## src/rtl/tetris_game_ctrl.sv

```systemverilog
// Game sequencer for the falling-piece engine: spawns pieces, paces gravity, commits
// landed pieces, scans/clears full rows one at a time and keeps score, lines and level.
module tetris_game_ctrl #(
    parameter int ROWS          = 12,
    parameter int GRAV_W        = 24,
    parameter int GRAV_BASE     = 10_000_000,
    parameter int GRAV_STEP     = 1_000_000,
    parameter int GRAV_MIN      = 2_000_000,
    parameter int LINES_PER_LVL = 4
) (
    input  logic            Clk,
    input  logic            Reset,
    input  logic            Start,
    input  logic            Ack,
    input  logic            bottom_flag,
    input  logic            top_flag,
    input  logic [ROWS-1:0] row_full,
    output logic            gen_flag,
    output logic            drop_tick,
    output logic            commit,
    output logic            clear_row,
    output logic [3:0]      clear_idx,
    output logic [15:0]     score,
    output logic [7:0]      lines,
    output logic [3:0]      level,
    output logic            game_over,
    output logic [7:0]      state
);

    typedef enum logic [7:0] {
        IDLE   = 8'h01,
        GEN    = 8'h02,
        PLAY   = 8'h04,
        COMMIT = 8'h08,
        SCAN   = 8'h10,
        CLEAR  = 8'h20,
        SCORE  = 8'h40,
        OVER   = 8'h80
    } state_t;

    localparam logic [GRAV_W-1:0] BASE_W   = GRAV_W'(GRAV_BASE);
    localparam logic [GRAV_W-1:0] STEP_W   = GRAV_W'(GRAV_STEP);
    localparam logic [GRAV_W-1:0] MIN_W    = GRAV_W'(GRAV_MIN);
    localparam logic [3:0]        LAST_ROW = 4'(ROWS - 1);
    localparam logic [7:0]        LPL_W    = 8'(LINES_PER_LVL);

    state_t            state_q, state_d;
    logic              gen_flag_q, gen_flag_d;
    logic              drop_tick_q, drop_tick_d;
    logic              commit_q, commit_d;
    logic              clear_row_q, clear_row_d;
    logic              game_over_q, game_over_d;
    logic [3:0]        clear_idx_q, clear_idx_d;
    logic [15:0]       score_q, score_d;
    logic [7:0]        lines_q, lines_d;
    logic [3:0]        level_q, level_d;
    logic [GRAV_W-1:0] grav_cnt_q, grav_cnt_d;
    logic [3:0]        scan_idx_q, scan_idx_d;
    logic [2:0]        ncleared_q, ncleared_d;

    logic [GRAV_W-1:0] grav_red, grav_diff, grav_period, grav_last;
    logic [3:0]        pts_base;
    logic [7:0]        pts;
    logic [16:0]       score_sum;
    logic [15:0]       score_new;
    logic [8:0]        lines_sum;
    logic [7:0]        lines_new;
    logic [7:0]        lvl_raw;
    logic [3:0]        level_new;

    // Gravity period shrinks with level; clamp before subtracting so it never wraps.
    always_comb begin
        grav_red  = GRAV_W'(level_q) * STEP_W;
        grav_diff = BASE_W - grav_red;
        if (grav_red >= BASE_W || grav_diff < MIN_W) begin
            grav_period = MIN_W;
        end else begin
            grav_period = grav_diff;
        end
        grav_last = grav_period - GRAV_W'(1);
    end

    always_comb begin
        case (ncleared_q)
            3'd0:    pts_base = 4'd0;
            3'd1:    pts_base = 4'd1;
            3'd2:    pts_base = 4'd3;
            3'd3:    pts_base = 4'd5;
            default: pts_base = 4'd8;
        endcase
        pts       = {4'd0, pts_base} * ({4'd0, level_q} + 8'd1);
        score_sum = {1'b0, score_q} + {9'd0, pts};
        score_new = score_sum[16] ? 16'hFFFF : score_sum[15:0];
        lines_sum = {1'b0, lines_q} + {6'd0, ncleared_q};
        lines_new = lines_sum[8] ? 8'hFF : lines_sum[7:0];
        lvl_raw   = lines_new / LPL_W;
        level_new = (lvl_raw > 8'd9) ? 4'd9 : lvl_raw[3:0];
    end

    always_comb begin
        state_d     = state_q;
        drop_tick_d = 1'b0;
        clear_idx_d = clear_idx_q;
        score_d     = score_q;
        lines_d     = lines_q;
        level_d     = level_q;
        grav_cnt_d  = grav_cnt_q;
        scan_idx_d  = scan_idx_q;
        ncleared_d  = ncleared_q;

        case (state_q)
            IDLE: begin
                if (Start) begin
                    score_d = 16'd0;
                    lines_d = 8'd0;
                    level_d = 4'd0;
                    state_d = GEN;
                end
            end
            GEN: begin
                grav_cnt_d = '0;
                state_d    = PLAY;
            end
            PLAY: begin
                // A landing in the same cycle as the terminal count suppresses the tick.
                if (bottom_flag) begin
                    state_d = top_flag ? OVER : COMMIT;
                end else if (grav_cnt_q == grav_last) begin
                    grav_cnt_d  = '0;
                    drop_tick_d = 1'b1;
                end else begin
                    grav_cnt_d = grav_cnt_q + GRAV_W'(1);
                end
            end
            COMMIT: begin
                scan_idx_d = 4'd0;
                ncleared_d = 3'd0;
                state_d    = SCAN;
            end
            SCAN: begin
                if (row_full[scan_idx_q]) begin
                    clear_idx_d = scan_idx_q;
                    state_d     = CLEAR;
                end else if (scan_idx_q == LAST_ROW) begin
                    state_d = SCORE;
                end else begin
                    scan_idx_d = scan_idx_q + 4'd1;
                end
            end
            CLEAR: begin
                // Rescan the same row: the board shifts the row above into it.
                ncleared_d = (ncleared_q == 3'd4) ? 3'd4 : ncleared_q + 3'd1;
                state_d    = SCAN;
            end
            SCORE: begin
                score_d = score_new;
                lines_d = lines_new;
                level_d = level_new;
                state_d = GEN;
            end
            OVER: begin
                if (Ack) begin
                    state_d = IDLE;
                end
            end
            default: state_d = IDLE;
        endcase

        gen_flag_d  = (state_d == GEN);
        commit_d    = (state_d == COMMIT);
        clear_row_d = (state_d == CLEAR);
        game_over_d = (state_d == OVER);
    end

    always_ff @(posedge Clk) begin
        if (Reset) begin
            state_q     <= IDLE;
            gen_flag_q  <= 1'b0;
            drop_tick_q <= 1'b0;
            commit_q    <= 1'b0;
            clear_row_q <= 1'b0;
            game_over_q <= 1'b0;
            clear_idx_q <= 4'd0;
            score_q     <= 16'd0;
            lines_q     <= 8'd0;
            level_q     <= 4'd0;
            grav_cnt_q  <= '0;
            scan_idx_q  <= 4'd0;
            ncleared_q  <= 3'd0;
        end else begin
            state_q     <= state_d;
            gen_flag_q  <= gen_flag_d;
            drop_tick_q <= drop_tick_d;
            commit_q    <= commit_d;
            clear_row_q <= clear_row_d;
            game_over_q <= game_over_d;
            clear_idx_q <= clear_idx_d;
            score_q     <= score_d;
            lines_q     <= lines_d;
            level_q     <= level_d;
            grav_cnt_q  <= grav_cnt_d;
            scan_idx_q  <= scan_idx_d;
            ncleared_q  <= ncleared_d;
        end
    end

    assign gen_flag  = gen_flag_q;
    assign drop_tick = drop_tick_q;
    assign commit    = commit_q;
    assign clear_row = clear_row_q;
    assign clear_idx = clear_idx_q;
    assign score     = score_q;
    assign lines     = lines_q;
    assign level     = level_q;
    assign game_over = game_over_q;
    assign state     = state_q;

endmodule

```

## config.mk

```make
export PLATFORM = ihp-sg13g2
export DESIGN_NAME = tetris_game_ctrl
export DESIGN_NICKNAME = d
export VERILOG_FILES = /design/src/rtl/tetris_game_ctrl.sv
export SDC_FILE = /design/constraint.sdc
export NUM_CORES = 1
export LEC_CHECK = 0
export BUFFER_PORTS_ARGS = -buffer_cell sg13g2_buf_2
export CORE_ASPECT_RATIO = 0.6
export CORE_MARGIN = 20
export CORE_UTILIZATION = 55
export DETAILED_ROUTE_END_ITERATION = 7
export PLACE_DENSITY = 0.76
export SLEW_MARGIN = 10
export SYNTH_ARGS = -nofsm -noshare
export SYNTH_HDL_FRONTEND = slang
export SYNTH_SLANG_ARGS = --single-unit
```

## constraint.sdc

```tcl
create_clock -name Clk -period 3.13 [get_ports Clk]
set_input_delay 0.626 -clock Clk [delete_from_list [all_inputs] [get_ports Clk]]
set_output_delay 0.626 -clock Clk [all_outputs]
set_load 0.05 [all_outputs]
```

==> results of run 1 <==
## power by group
group          switching (mW)  internal [mW]  total [mW]
clock network           0.324          0.771        1.10
logic                  0.0464         0.0191      0.0656
registers             0.00137           1.25        1.25
total                   0.372           2.04        2.41
## worst min-delay path, delay by kind of cell, from the launching register on
family	cells	cell delay [ns]
DFF	1	0.18
AOI/OAI and AO/OA	2	0.10
## cell usage after synthesis, types with 11 or more instances
| cell | count |
|---|---|
| nand2_1 | 48 |
| nand4_1 | 23 |
| xor2_1 | 20 |
| inv_1 | 30 |
| nor2_1 | 87 |
| nor3_1 | 22 |
| dfrbpq_1 | 72 |
| o21ai_1 | 58 |
| and2_1 | 22 |
| xnor2_1 | 20 |
| buf_1 | 46 |
| nor4_1 | 14 |
| nand2b_1 | 12 |
| buf_2 | 11 |
| a22oi_1 | 28 |
| nor2b_1 | 18 |
| nand3_1 | 29 |
| a21o_1 | 12 |
| a221oi_1 | 20 |
| a21oi_1 | 46 |
## routing by layer
metal   vias to the layer above  share of wire (%)  GRT usage (%)
Metal3                      238                 46           16.0
Metal5                        -               0.61              0
Metal4                       19                4.4         0.0978
Metal2                     2545                 49           21.5
Metal1                     2812                  -              -
## through the flow
stage	hold WS (ns)	utilization, %	cell area [um^2]
3_5_place_dp	0.308	60.6	10800
4_1_cts	0.316	65.1	11600
2_1_floorplan	0.273	-	10700
5_1_grt	0.330	65.1	11600
6_report	0.313	65.1	11600
3_3_place_gp	0.296	60.6	10800
## cell families (layout without fill, tap and decap cells)
group,Yosys count,count (layout),synth area share (%)
DFF,72,72,34.7
other,1,72,0.0714
buffers and inverters,105,167,9.17
and+or+nand+nor,337,337,30.8
AOI/OAI and AO/OA,164,164,16.6
xor gates and xnor gates,40,40,5.71
muxes,13,13,2.91
## cell type report
cell class | instances | area, um^2 | area share (%)
Inverter | 31 | 171 | 1.47
Tie cell | 72 | 523 | 4.49
Timing Repair Buffer | 111 | 918 | 7.89
Clock inverter | 8 | 43.5 | 0.374
Sequential cell | 72 | 3530 | 30.3
Multi-Input combinational cell | 554 | 5700 | 49.0
Clock buffer | 17 | 749 | 6.44
## worst max-delay path by stage
| stage | slack (ns) | endpoint |
|---|---|---|
| 2_1_floorplan | 0.94 | grav_cnt_q[21] |
| 3_3_place_gp | 0.58 | score[14] |
| 3_5_place_dp | 0.36 | score[12] |
| 4_1_cts | 0.34 | score[12] |
| 5_1_grt | 0.11 | score[12] |
| 6_report | 0.25 | score[12] |
## sequential cells by signal, summed over array words and instances (netlist names)
register,count
ncleared_q,3
clear_idx,4
drop_tick,1
state,7
scan_idx_q,4
clear_row,1
score,16
grav_cnt_q,24
lines,8
level,4
==> results.sh, run 1 <==
export IMPL_status="finished with violations"
export IMPL_failed_checks="max-fanout violations"
export IMPL_wl_per_cell_um=25.2
export IMPL_route_detailed_vias_per_inst=6.49
export IMPL_hold_class="flop to flop"
export IMPL_finalNetCount=877
export IMPL_worstHoldStart="clear_idx[3]"
export IMPL_grtUsageTotal_pct=9.29
export IMPL_clock_tree_buffer_depth=2
export IMPL_post_dp_hpwl_um=17300
export IMPL_post_synth_main_area_contributors="dfrbpq_1 (35%), nor2_1 (6.2%), o21ai_1 (5.2%), a21oi_1 (4.1%), nand2_1 (3.4%)"
export IMPL_die_area_um2=31300
export IMPL_report_final_setup_viol=0
export IMPL_synthesis_yosys_warnings=1
export IMPL_metal3RoutedLength_um=10000
export IMPL_ys_seq_elements=72
export IMPL_cts_buffers=17
export IMPL_dp_slack_ns=0.361
export IMPL_layout_worst_path_cycle_share_pct=92.0
export IMPL_htreeDepth=4
export IMPL_grt_start_max_net_pins=17
export IMPL_fillCellCount=925
export IMPL_power_per_cell_area_nw_per_um2=207
export IMPL_worst_setup_hold_path_clk_slew_ns=0.03
export IMPL_layout_cells_most_common="nor2_1"
export IMPL_die_height_um=145
export IMPL_ys_flop_type="dfrbpq_1"
export IMPL_metal2Wirelength_um=10700
export IMPL_postCtsHoldBufs=0
export IMPL_most_common_layout_cells="nor2_1 (87), dfrbpq_1 (72), tiehi (72)"
export IMPL_rrSetupSlack_ns=0.25
export IMPL_areaGrowthSynthToFinish_pct=14.4
export IMPL_power_ir_vdd_worst_mv=8.14
export IMPL_max_fclk_ghz=0.347
export IMPL_crit_path_cell_trace="buf_1 -> or3_1 -> nand4_1 -> and2_1 -> o21ai_1 -> a221oi_1 -> nand2b_2 -> a221oi_1 -> nand4_1 -> buf_1 -> and4_1 -> nor4_2"
export IMPL_cts_root_buffer="buf_8"
export IMPL_synth_seq_area_share_pct=34.7
export IMPL_critical_path_reg2reg_endpoint="score[12]"
export IMPL_drt_iter0_drc=373
export IMPL_number_of_iterations_in_the_first_detailed_routing_pass=4
export IMPL_netlist_top_cell_by_area="dfrbpq_1"
export IMPL_period_needed_ns=2.88
export IMPL_first_global_vias=5450
export IMPL_hold_path_depth=2
export IMPL_number_of_antenna_violations_at_the_first_check_in_global_routing=0
export IMPL_holdPathEnd="clear_idx[3]"
export IMPL_tap_cells=0
export IMPL_cts_num_sinks=72
export IMPL_metal4RoutedLength_um=963
export IMPL_crit_family="simple AND/OR/NAND/NOR gates"
export IMPL_timing_critical_path_fanout_max=8
export IMPL_placement_io_buffers=62
export IMPL_finalWirelength_um=21800
export IMPL_clock_tree_from_tritoncts="done"
export IMPL_post_cts_resize_count=0
export IMPL_final_setup_skew_ns=0.0115
export IMPL_critical_path_required_ns=3.29
export IMPL_vias=5614
export IMPL_regToRegStartpoint="level[2]"
export IMPL_wire_length_of_the_first_global_routing_pass_um=34400
export IMPL_routabilityCongestion=0.537
export IMPL_timing_critical_path_depth=12
export IMPL_clock_network_latency_to_the_later_pin_of_the_worst_skew_pair_ns=0.30
export IMPL_synth_top_cell_area_share_pct=34.7
export IMPL_worstSetupStartpointType="flop"
export IMPL_antenna_diode_count=0
export IMPL_timing_final_max_slew_violations=0
export IMPL_synthCells=732
export IMPL_ant_nets=0
export IMPL_timing_setup_critical_path_class="flop to flop"
export IMPL_finalHoldViolations=0
export IMPL_cts_post_setup_buffers_inserted=0
export IMPL_drv_fanout=1
export IMPL_synthDistinctLibCells=41
export IMPL_cp_arrival_ns=3.04
export IMPL_endpoint_kind="flop"
export IMPL_numPlacedInstances=840
export IMPL_worst_setup_path_startpoint="level[2]"
export IMPL_die_w_um=216
export IMPL_total_power_mw=2.41
export IMPL_drc_errors=0
export IMPL_p_leak_nw=451
export IMPL_relSlewSlack_pct=78.0
export IMPL_synthesized_area_per_cell_um2=13.9
export IMPL_slew_at_the_pin_with_the_worst_max_slew_slack_ns=0.551
export IMPL_global_route_overflow_total=0
export IMPL_final_setup_tns_ns=0
export IMPL_drv_cap=0
export IMPL_timing_final_ws_setup_ns=0.250
export IMPL_drive_gt1_share_pct=11.2
export IMPL_starting_density_pct=56.9
export IMPL_fp_rows=27
export IMPL_core_area_um2=17900
export IMPL_worst_r2r_cell_count=12
export IMPL_worst_path_max_delay_cell="nand4_1"
export IMPL_post_syn_area_um2=10200
export IMPL_critical_path_buf_inv_count=2
export IMPL_instances_no_fill=865
export IMPL_io_pins=63
export IMPL_rsz0062_at_grt="false"
export IMPL_cp_slowest_stage_delay_ns=0.37
Note: power is estimated with default switching activity, not from simulation.
==> run 2: changes to the inputs <==
Clock period 3.13 ns to 3.3 ns, I/O delays scaled along.
==> run 2 against run 1 <==
Effect of this change: non-clock buffer count stayed put; routed wire length is 0.75% lower; fmax is 2.4% lower; sequential power is 6% lower; critical path type unchanged; first-iteration DRC count is 30% higher; the run still ends with max-fanout violations unresolved; clock-buffer cell count stayed put; sequential share of layout area stayed put; clock skew is 0.0069 ns lower; largest power group unchanged; die area stayed put; clock power is 5% lower.
==> results.sh, run 2 (synthesized netlist as in run 1, its figures left out) <==
export IMPL_finalNetCount=877
export IMPL_relSlewSlack_pct=72.5
export IMPL_placement_io_buffers=62
export IMPL_largest_reg_flops=24
export IMPL_total_power_mw=2.29
export IMPL_hold_class="flop to flop"
export IMPL_number_of_iterations_in_the_first_detailed_routing_pass=4
export IMPL_tap_cells=0
export IMPL_grt_start_max_net_pins=17
export IMPL_worstSetupStartpointType="flop"
export IMPL_cts_num_sinks=72
export IMPL_timing_setup_critical_path_class="flop to flop"
export IMPL_p_leak_nw=451
export IMPL_final_setup_skew_ns=0.00458
export IMPL_drive_gt1_share_pct=11.2
export IMPL_max_flop_register="grav_cnt_q"
export IMPL_fp_rows=27
export IMPL_die_height_um=145
export IMPL_power_per_cell_area_nw_per_um2=197
export IMPL_drt_iter0_drc=484
export IMPL_vias=5639
export IMPL_worst_setup_hold_path_clk_slew_ns=0.03
export IMPL_clock_tree_from_tritoncts="done"
export IMPL_postCtsHoldBufs=0
export IMPL_die_w_um=216
export IMPL_clock_tree_buffer_depth=2
export IMPL_dpl_cell_area_um2=10800
export IMPL_layout_cells_most_common="nor2_1"
export IMPL_instances_no_fill=865
export IMPL_cp_slowest_stage_delay_ns=0.29
export IMPL_drv_cap=0
export IMPL_layout_cell_area_non_filler_um2=11600
export IMPL_core_area_um2=17900
export IMPL_timing_critical_path_fanout_max=8
export IMPL_post_cts_resize_count=0
export IMPL_report_final_setup_viol=0
export IMPL_wire_length_of_the_first_global_routing_pass_um=34300
export IMPL_numPlacedInstances=840
export IMPL_first_global_vias=5463
export IMPL_crit_path_cell_trace="buf_1 -> inv_1 -> buf_1 -> nand3_1 -> and4_1 -> o21ai_1 -> a221oi_1 -> nand2b_2 -> a221oi_1 -> nand4_1 -> buf_1 -> buf_1 -> and4_1 -> nor4_2"
export IMPL_final_setup_tns_ns=0
export IMPL_timing_final_max_slew_violations=0
export IMPL_layout_worst_path_cycle_share_pct=89.4
export IMPL_status="finished with violations"
export IMPL_number_of_antenna_violations_at_the_first_check_in_global_routing=0
export IMPL_most_common_layout_cells="nor2_1 (87), dfrbpq_1 (72), tiehi (72)"
export IMPL_starting_density_pct=56.9
export IMPL_drc_errors=0
export IMPL_wl_per_cell_um=25.1
export IMPL_htreeDepth=4
export IMPL_cts_post_setup_buffers_inserted=0
export IMPL_critical_path_required_ns=3.46
export IMPL_route_detailed_vias_per_inst=6.52
export IMPL_cp_arrival_ns=3.11
export IMPL_max_fclk_ghz=0.339
export IMPL_slew_at_the_pin_with_the_worst_max_slew_slack_ns=0.690
export IMPL_die_area_um2=31300
export IMPL_finalWirelength_um=21700
export IMPL_io_pins=63
export IMPL_crit_top_cell="buf_1"
export IMPL_clock_network_latency_to_the_later_pin_of_the_worst_skew_pair_ns=0.30
export IMPL_cts_buffers=17
export IMPL_global_route_overflow_total=0
export IMPL_period_needed_ns=2.95
export IMPL_drv_fanout=1
export IMPL_cts_root_buffer="buf_8"
export IMPL_ant_nets=0
export IMPL_power_ir_vdd_worst_mv=6.43
export IMPL_endpoint_kind="flop"
export IMPL_fillCellCount=935
export IMPL_rsz0062_at_grt="false"
export IMPL_post_dp_hpwl_um=17100
export IMPL_areaGrowthSynthToFinish_pct=14.4
export IMPL_grtUsageTotal_pct=9.23
export IMPL_routabilityCongestion=0.545
export IMPL_finalHoldViolations=0
export IMPL_failed_checks="max-fanout violations"
export IMPL_worst_path_max_delay_cell="nand4_1"
export IMPL_layout_core_utilization_pct=65.1
export IMPL_antenna_diode_count=0
run 2: routing by layer:
layer | up-vias | wire (um) | global-route usage [%]
Metal3 | 277 | 10000 | 16.0
Metal4 | 7 | 1160 | 0.335
Metal5 | - | 89 | 0.101
Metal1 | 2817 | - | -
Metal2 | 2538 | 10400 | 20.9
run 2: metrics by stage:
| step | hold slack, ns | setup WS, ns |
|---|---|---|
| 2_1_floorplan | 0.273 | 1.08 |
| 3_3_place_gp | 0.299 | 0.725 |
| 3_5_place_dp | 0.305 | 0.493 |
| 4_1_cts | 0.316 | 0.460 |
| 5_1_grt | 0.323 | 0.211 |
| 6_report | 0.309 | 0.350 |
run 2: final cells by class:
type / instances / area [um^2] / share of cell area (%)
Multi-Input combinational cell: 554 / 5700 / 49.0
Sequential cell: 72 / 3530 / 30.3
Clock inverter: 8 / 43.5 / 0.374
Timing Repair Buffer: 111 / 918 / 7.89
Clock buffer: 17 / 749 / 6.44
Inverter: 31 / 171 / 1.47
Tie cell: 72 / 523 / 4.49
run 2: worst paths after layout:
kind,cells after the start,to,slack (ns),startpoint
setup / recovery,14,score[12],0.35,level[0]
hold / removal,2,clear_idx[2],0.31,clear_idx[2]
setup reg to reg,14,score[12],0.35,level[0]
hold reg to reg,2,clear_idx[2],0.31,clear_idx[2]
run 2: worst max-delay path: cells and delay by family, from the launching register on:
kind,cells,cell delay (ns)
and+or+nand+nor,6,1.00
buffers and inverters,5,0.89
AOI/OAI and AO/OA,3,0.72
DFF,1,0.21
run 2: report_power, final:
group / switching [mW] / internal (mW) / total, mW
clock network: 0.312 / 0.732 / 1.04
logic: 0.0440 / 0.0181 / 0.0622
registers: 0.00140 / 1.18 / 1.18
total: 0.357 / 1.93 / 2.29
==> run 3: changes to the inputs <==
Settings changed: REMOVE_ABC_BUFFERS set to 1.
==> run 3 against run 2 <==
Effect of this change: the run still ends with max-fanout violations unresolved; critical path depth is the same; sequential power barely moved; register-to-register slack got worse by 0.02 ns; via count shrank 2.1%; combinational power decreased by 0.8%; routed wire length down 2.1%; non-clock buffer count shrank 1; fmax is 0.52% lower; utilization about the same.
==> results.sh, run 3 (synthesized netlist as in run 1, its figures left out) <==
export IMPL_fp_rows=27
export IMPL_endpoint_kind="flop"
export IMPL_failed_checks="max-fanout violations"
export IMPL_htreeDepth=4
export IMPL_antenna_diode_count=0
export IMPL_layout_worst_path_cycle_share_pct=89.9
export IMPL_final_setup_skew_ns=0.0156
export IMPL_crit_top_cell="buf_1"
export IMPL_cts_num_sinks=72
export IMPL_postCtsHoldBufs=0
export IMPL_instances_no_fill=864
export IMPL_number_of_antenna_violations_at_the_first_check_in_global_routing=0
export IMPL_cp_arrival_ns=3.13
export IMPL_areaGrowthSynthToFinish_pct=14.3
export IMPL_finalHoldViolations=0
export IMPL_drive_gt1_share_pct=11.2
export IMPL_timing_setup_critical_path_class="flop to flop"
export IMPL_vias=5521
export IMPL_worst_setup_hold_path_clk_slew_ns=0.03
export IMPL_power_ir_vdd_worst_mv=2.96
export IMPL_core_area_um2=17900
export IMPL_post_cts_resize_count=0
export IMPL_wl_per_cell_um=24.6
export IMPL_cp_slowest_stage_delay_ns=0.28
export IMPL_status="finished with violations"
export IMPL_worst_path_max_delay_cell="nand4_1"
export IMPL_clock_tree_buffer_depth=2
export IMPL_cts_root_buffer="buf_8"
export IMPL_layout_cell_area_non_filler_um2=11600
export IMPL_critical_path_required_ns=3.47
export IMPL_most_common_layout_cells="nor2_1 (87), dfrbpq_1 (72), tiehi (72)"
export IMPL_max_fclk_ghz=0.337
export IMPL_finalNetCount=876
export IMPL_timing_critical_path_fanout_max=8
export IMPL_die_area_um2=31300
export IMPL_grt_start_max_net_pins=17
export IMPL_cts_post_setup_buffers_inserted=0
export IMPL_drc_errors=0
export IMPL_grt_most_used_layer="Metal2"
export IMPL_number_of_iterations_in_the_first_detailed_routing_pass=5
export IMPL_timing_final_max_slew_violations=0
export IMPL_p_leak_nw=450
export IMPL_routabilityCongestion=0.559
export IMPL_drv_fanout=1
export IMPL_io_pins=63
export IMPL_cts_buffers=17
export IMPL_report_final_setup_viol=0
export IMPL_critical_path_buf_inv_count=4
export IMPL_groute_layer_metal2_usage_pct=20.4
export IMPL_final_setup_tns_ns=0
export IMPL_relSlewSlack_pct=82.7
export IMPL_numPlacedInstances=839
export IMPL_hold_class="flop to flop"
export IMPL_placement_io_buffers=62
export IMPL_slew_at_the_pin_with_the_worst_max_slew_slack_ns=0.434
export IMPL_wire_length_of_the_first_global_routing_pass_um=33700
export IMPL_largest_reg_flops=24
export IMPL_starting_density_pct=56.9
export IMPL_finalHoldWorstSlack_ns=0.300
export IMPL_finalWirelength_um=21200
export IMPL_gr_usage_metal4_pct=0.0279
export IMPL_crit_family="simple AND/OR/NAND/NOR gates"
export IMPL_route_detailed_vias_per_inst=6.39
export IMPL_drv_cap=0
export IMPL_global_route_overflow_total=0
export IMPL_dpl_cell_area_um2=10800
export IMPL_ant_nets=0
export IMPL_clock_network_latency_to_the_later_pin_of_the_worst_skew_pair_ns=0.30
export IMPL_die_height_um=145
export IMPL_worstSetupStartpointType="flop"
export IMPL_tap_cells=0
export IMPL_grtUsageTotal_pct=9.05
export IMPL_max_flop_register="grav_cnt_q"
export IMPL_die_w_um=216
export IMPL_gr_usage_metal3_pct=16.2
export IMPL_first_global_vias=5440
export IMPL_power_per_cell_area_nw_per_um2=197
export IMPL_period_needed_ns=2.97
export IMPL_rsz0062_at_grt="false"
export IMPL_clock_tree_from_tritoncts="done"
export IMPL_drt_iter0_drc=416
export IMPL_post_dp_hpwl_um=16700
export IMPL_crit_path_cell_trace="buf_1 -> buf_1 -> nor2_1 -> nand3_1 -> and4_1 -> o21ai_1 -> a221oi_1 -> nand2b_2 -> a221oi_1 -> nand4_1 -> buf_1 -> buf_1 -> and4_1 -> nor3_1"
export IMPL_layout_cells_most_common="nor2_1"
==> run 3: cell types whose count changed in the layout (fill, tap and decap cells not counted), sizes merged <==
cell and delta:
buf -1
==> run 3: final cells by class <==
| cell class | count | area, um^2 |
|---|---|---|
| clock inverters | 8 | 43.5 |
| clock buffers | 17 | 749 |
| fillers | 935 | 6250 |
| flip-flops and latches | 72 | 3530 |
| multi-input cells | 554 | 5700 |
| tie cells | 72 | 523 |
| repair buffers | 110 | 911 |
| inverters | 31 | 171 |
==> run 3: layer usage <==
layer   wire length, um  part of all wire (%)  vias to the layer above
Metal3            10400                    49                      205
Metal5                5                 0.024                        -
Metal1                -                     -                     2803
Metal4              747                   3.5                        2
Metal2            10100                    47                     2511
==> run 3: worst paths after layout <==
path / start / to / slack, ns / depth (start not counted)
max reg2reg: level[1] / score[9] / 0.33 / 14
min reg2reg: scan_idx_q[3] / clear_idx[3] / 0.30 / 2
min: scan_idx_q[3] / clear_idx[3] / 0.30 / 2
max: level[1] / score[9] / 0.33 / 14
==> run 3: power by group <==
part	internal [mW]	switching, mW
clock	0.732	0.312
sequential	1.18	0.00149
combinational	0.0178	0.0438
==> run 3: through the flow <==
stage                     power (mW)  utilization, %  setup WS [ns]
after floorplan                 1.23               -          0.454
after global placement          1.25            60.6          0.677
after detailed placement        1.25            60.6          0.406
after CTS                       2.30            65.0          0.400
after global routing            2.35            65.0          0.148
final                           2.29            65.0          0.335
==> run 3: worst reg2reg max path, stage delays in order, from the launching register on <==
cell	delay (ns)
dfrbpq_1	0.22
buf_1	0.15
buf_1	0.18
nor2_1	0.18
nand3_1	0.18
and4_1	0.16
o21ai_1	0.26
a221oi_1	0.24
nand2b_2	0.18
a221oi_1	0.23
nand4_1	0.28
buf_1	0.20
buf_1	0.17
and4_1	0.12
nor3_1	0.09
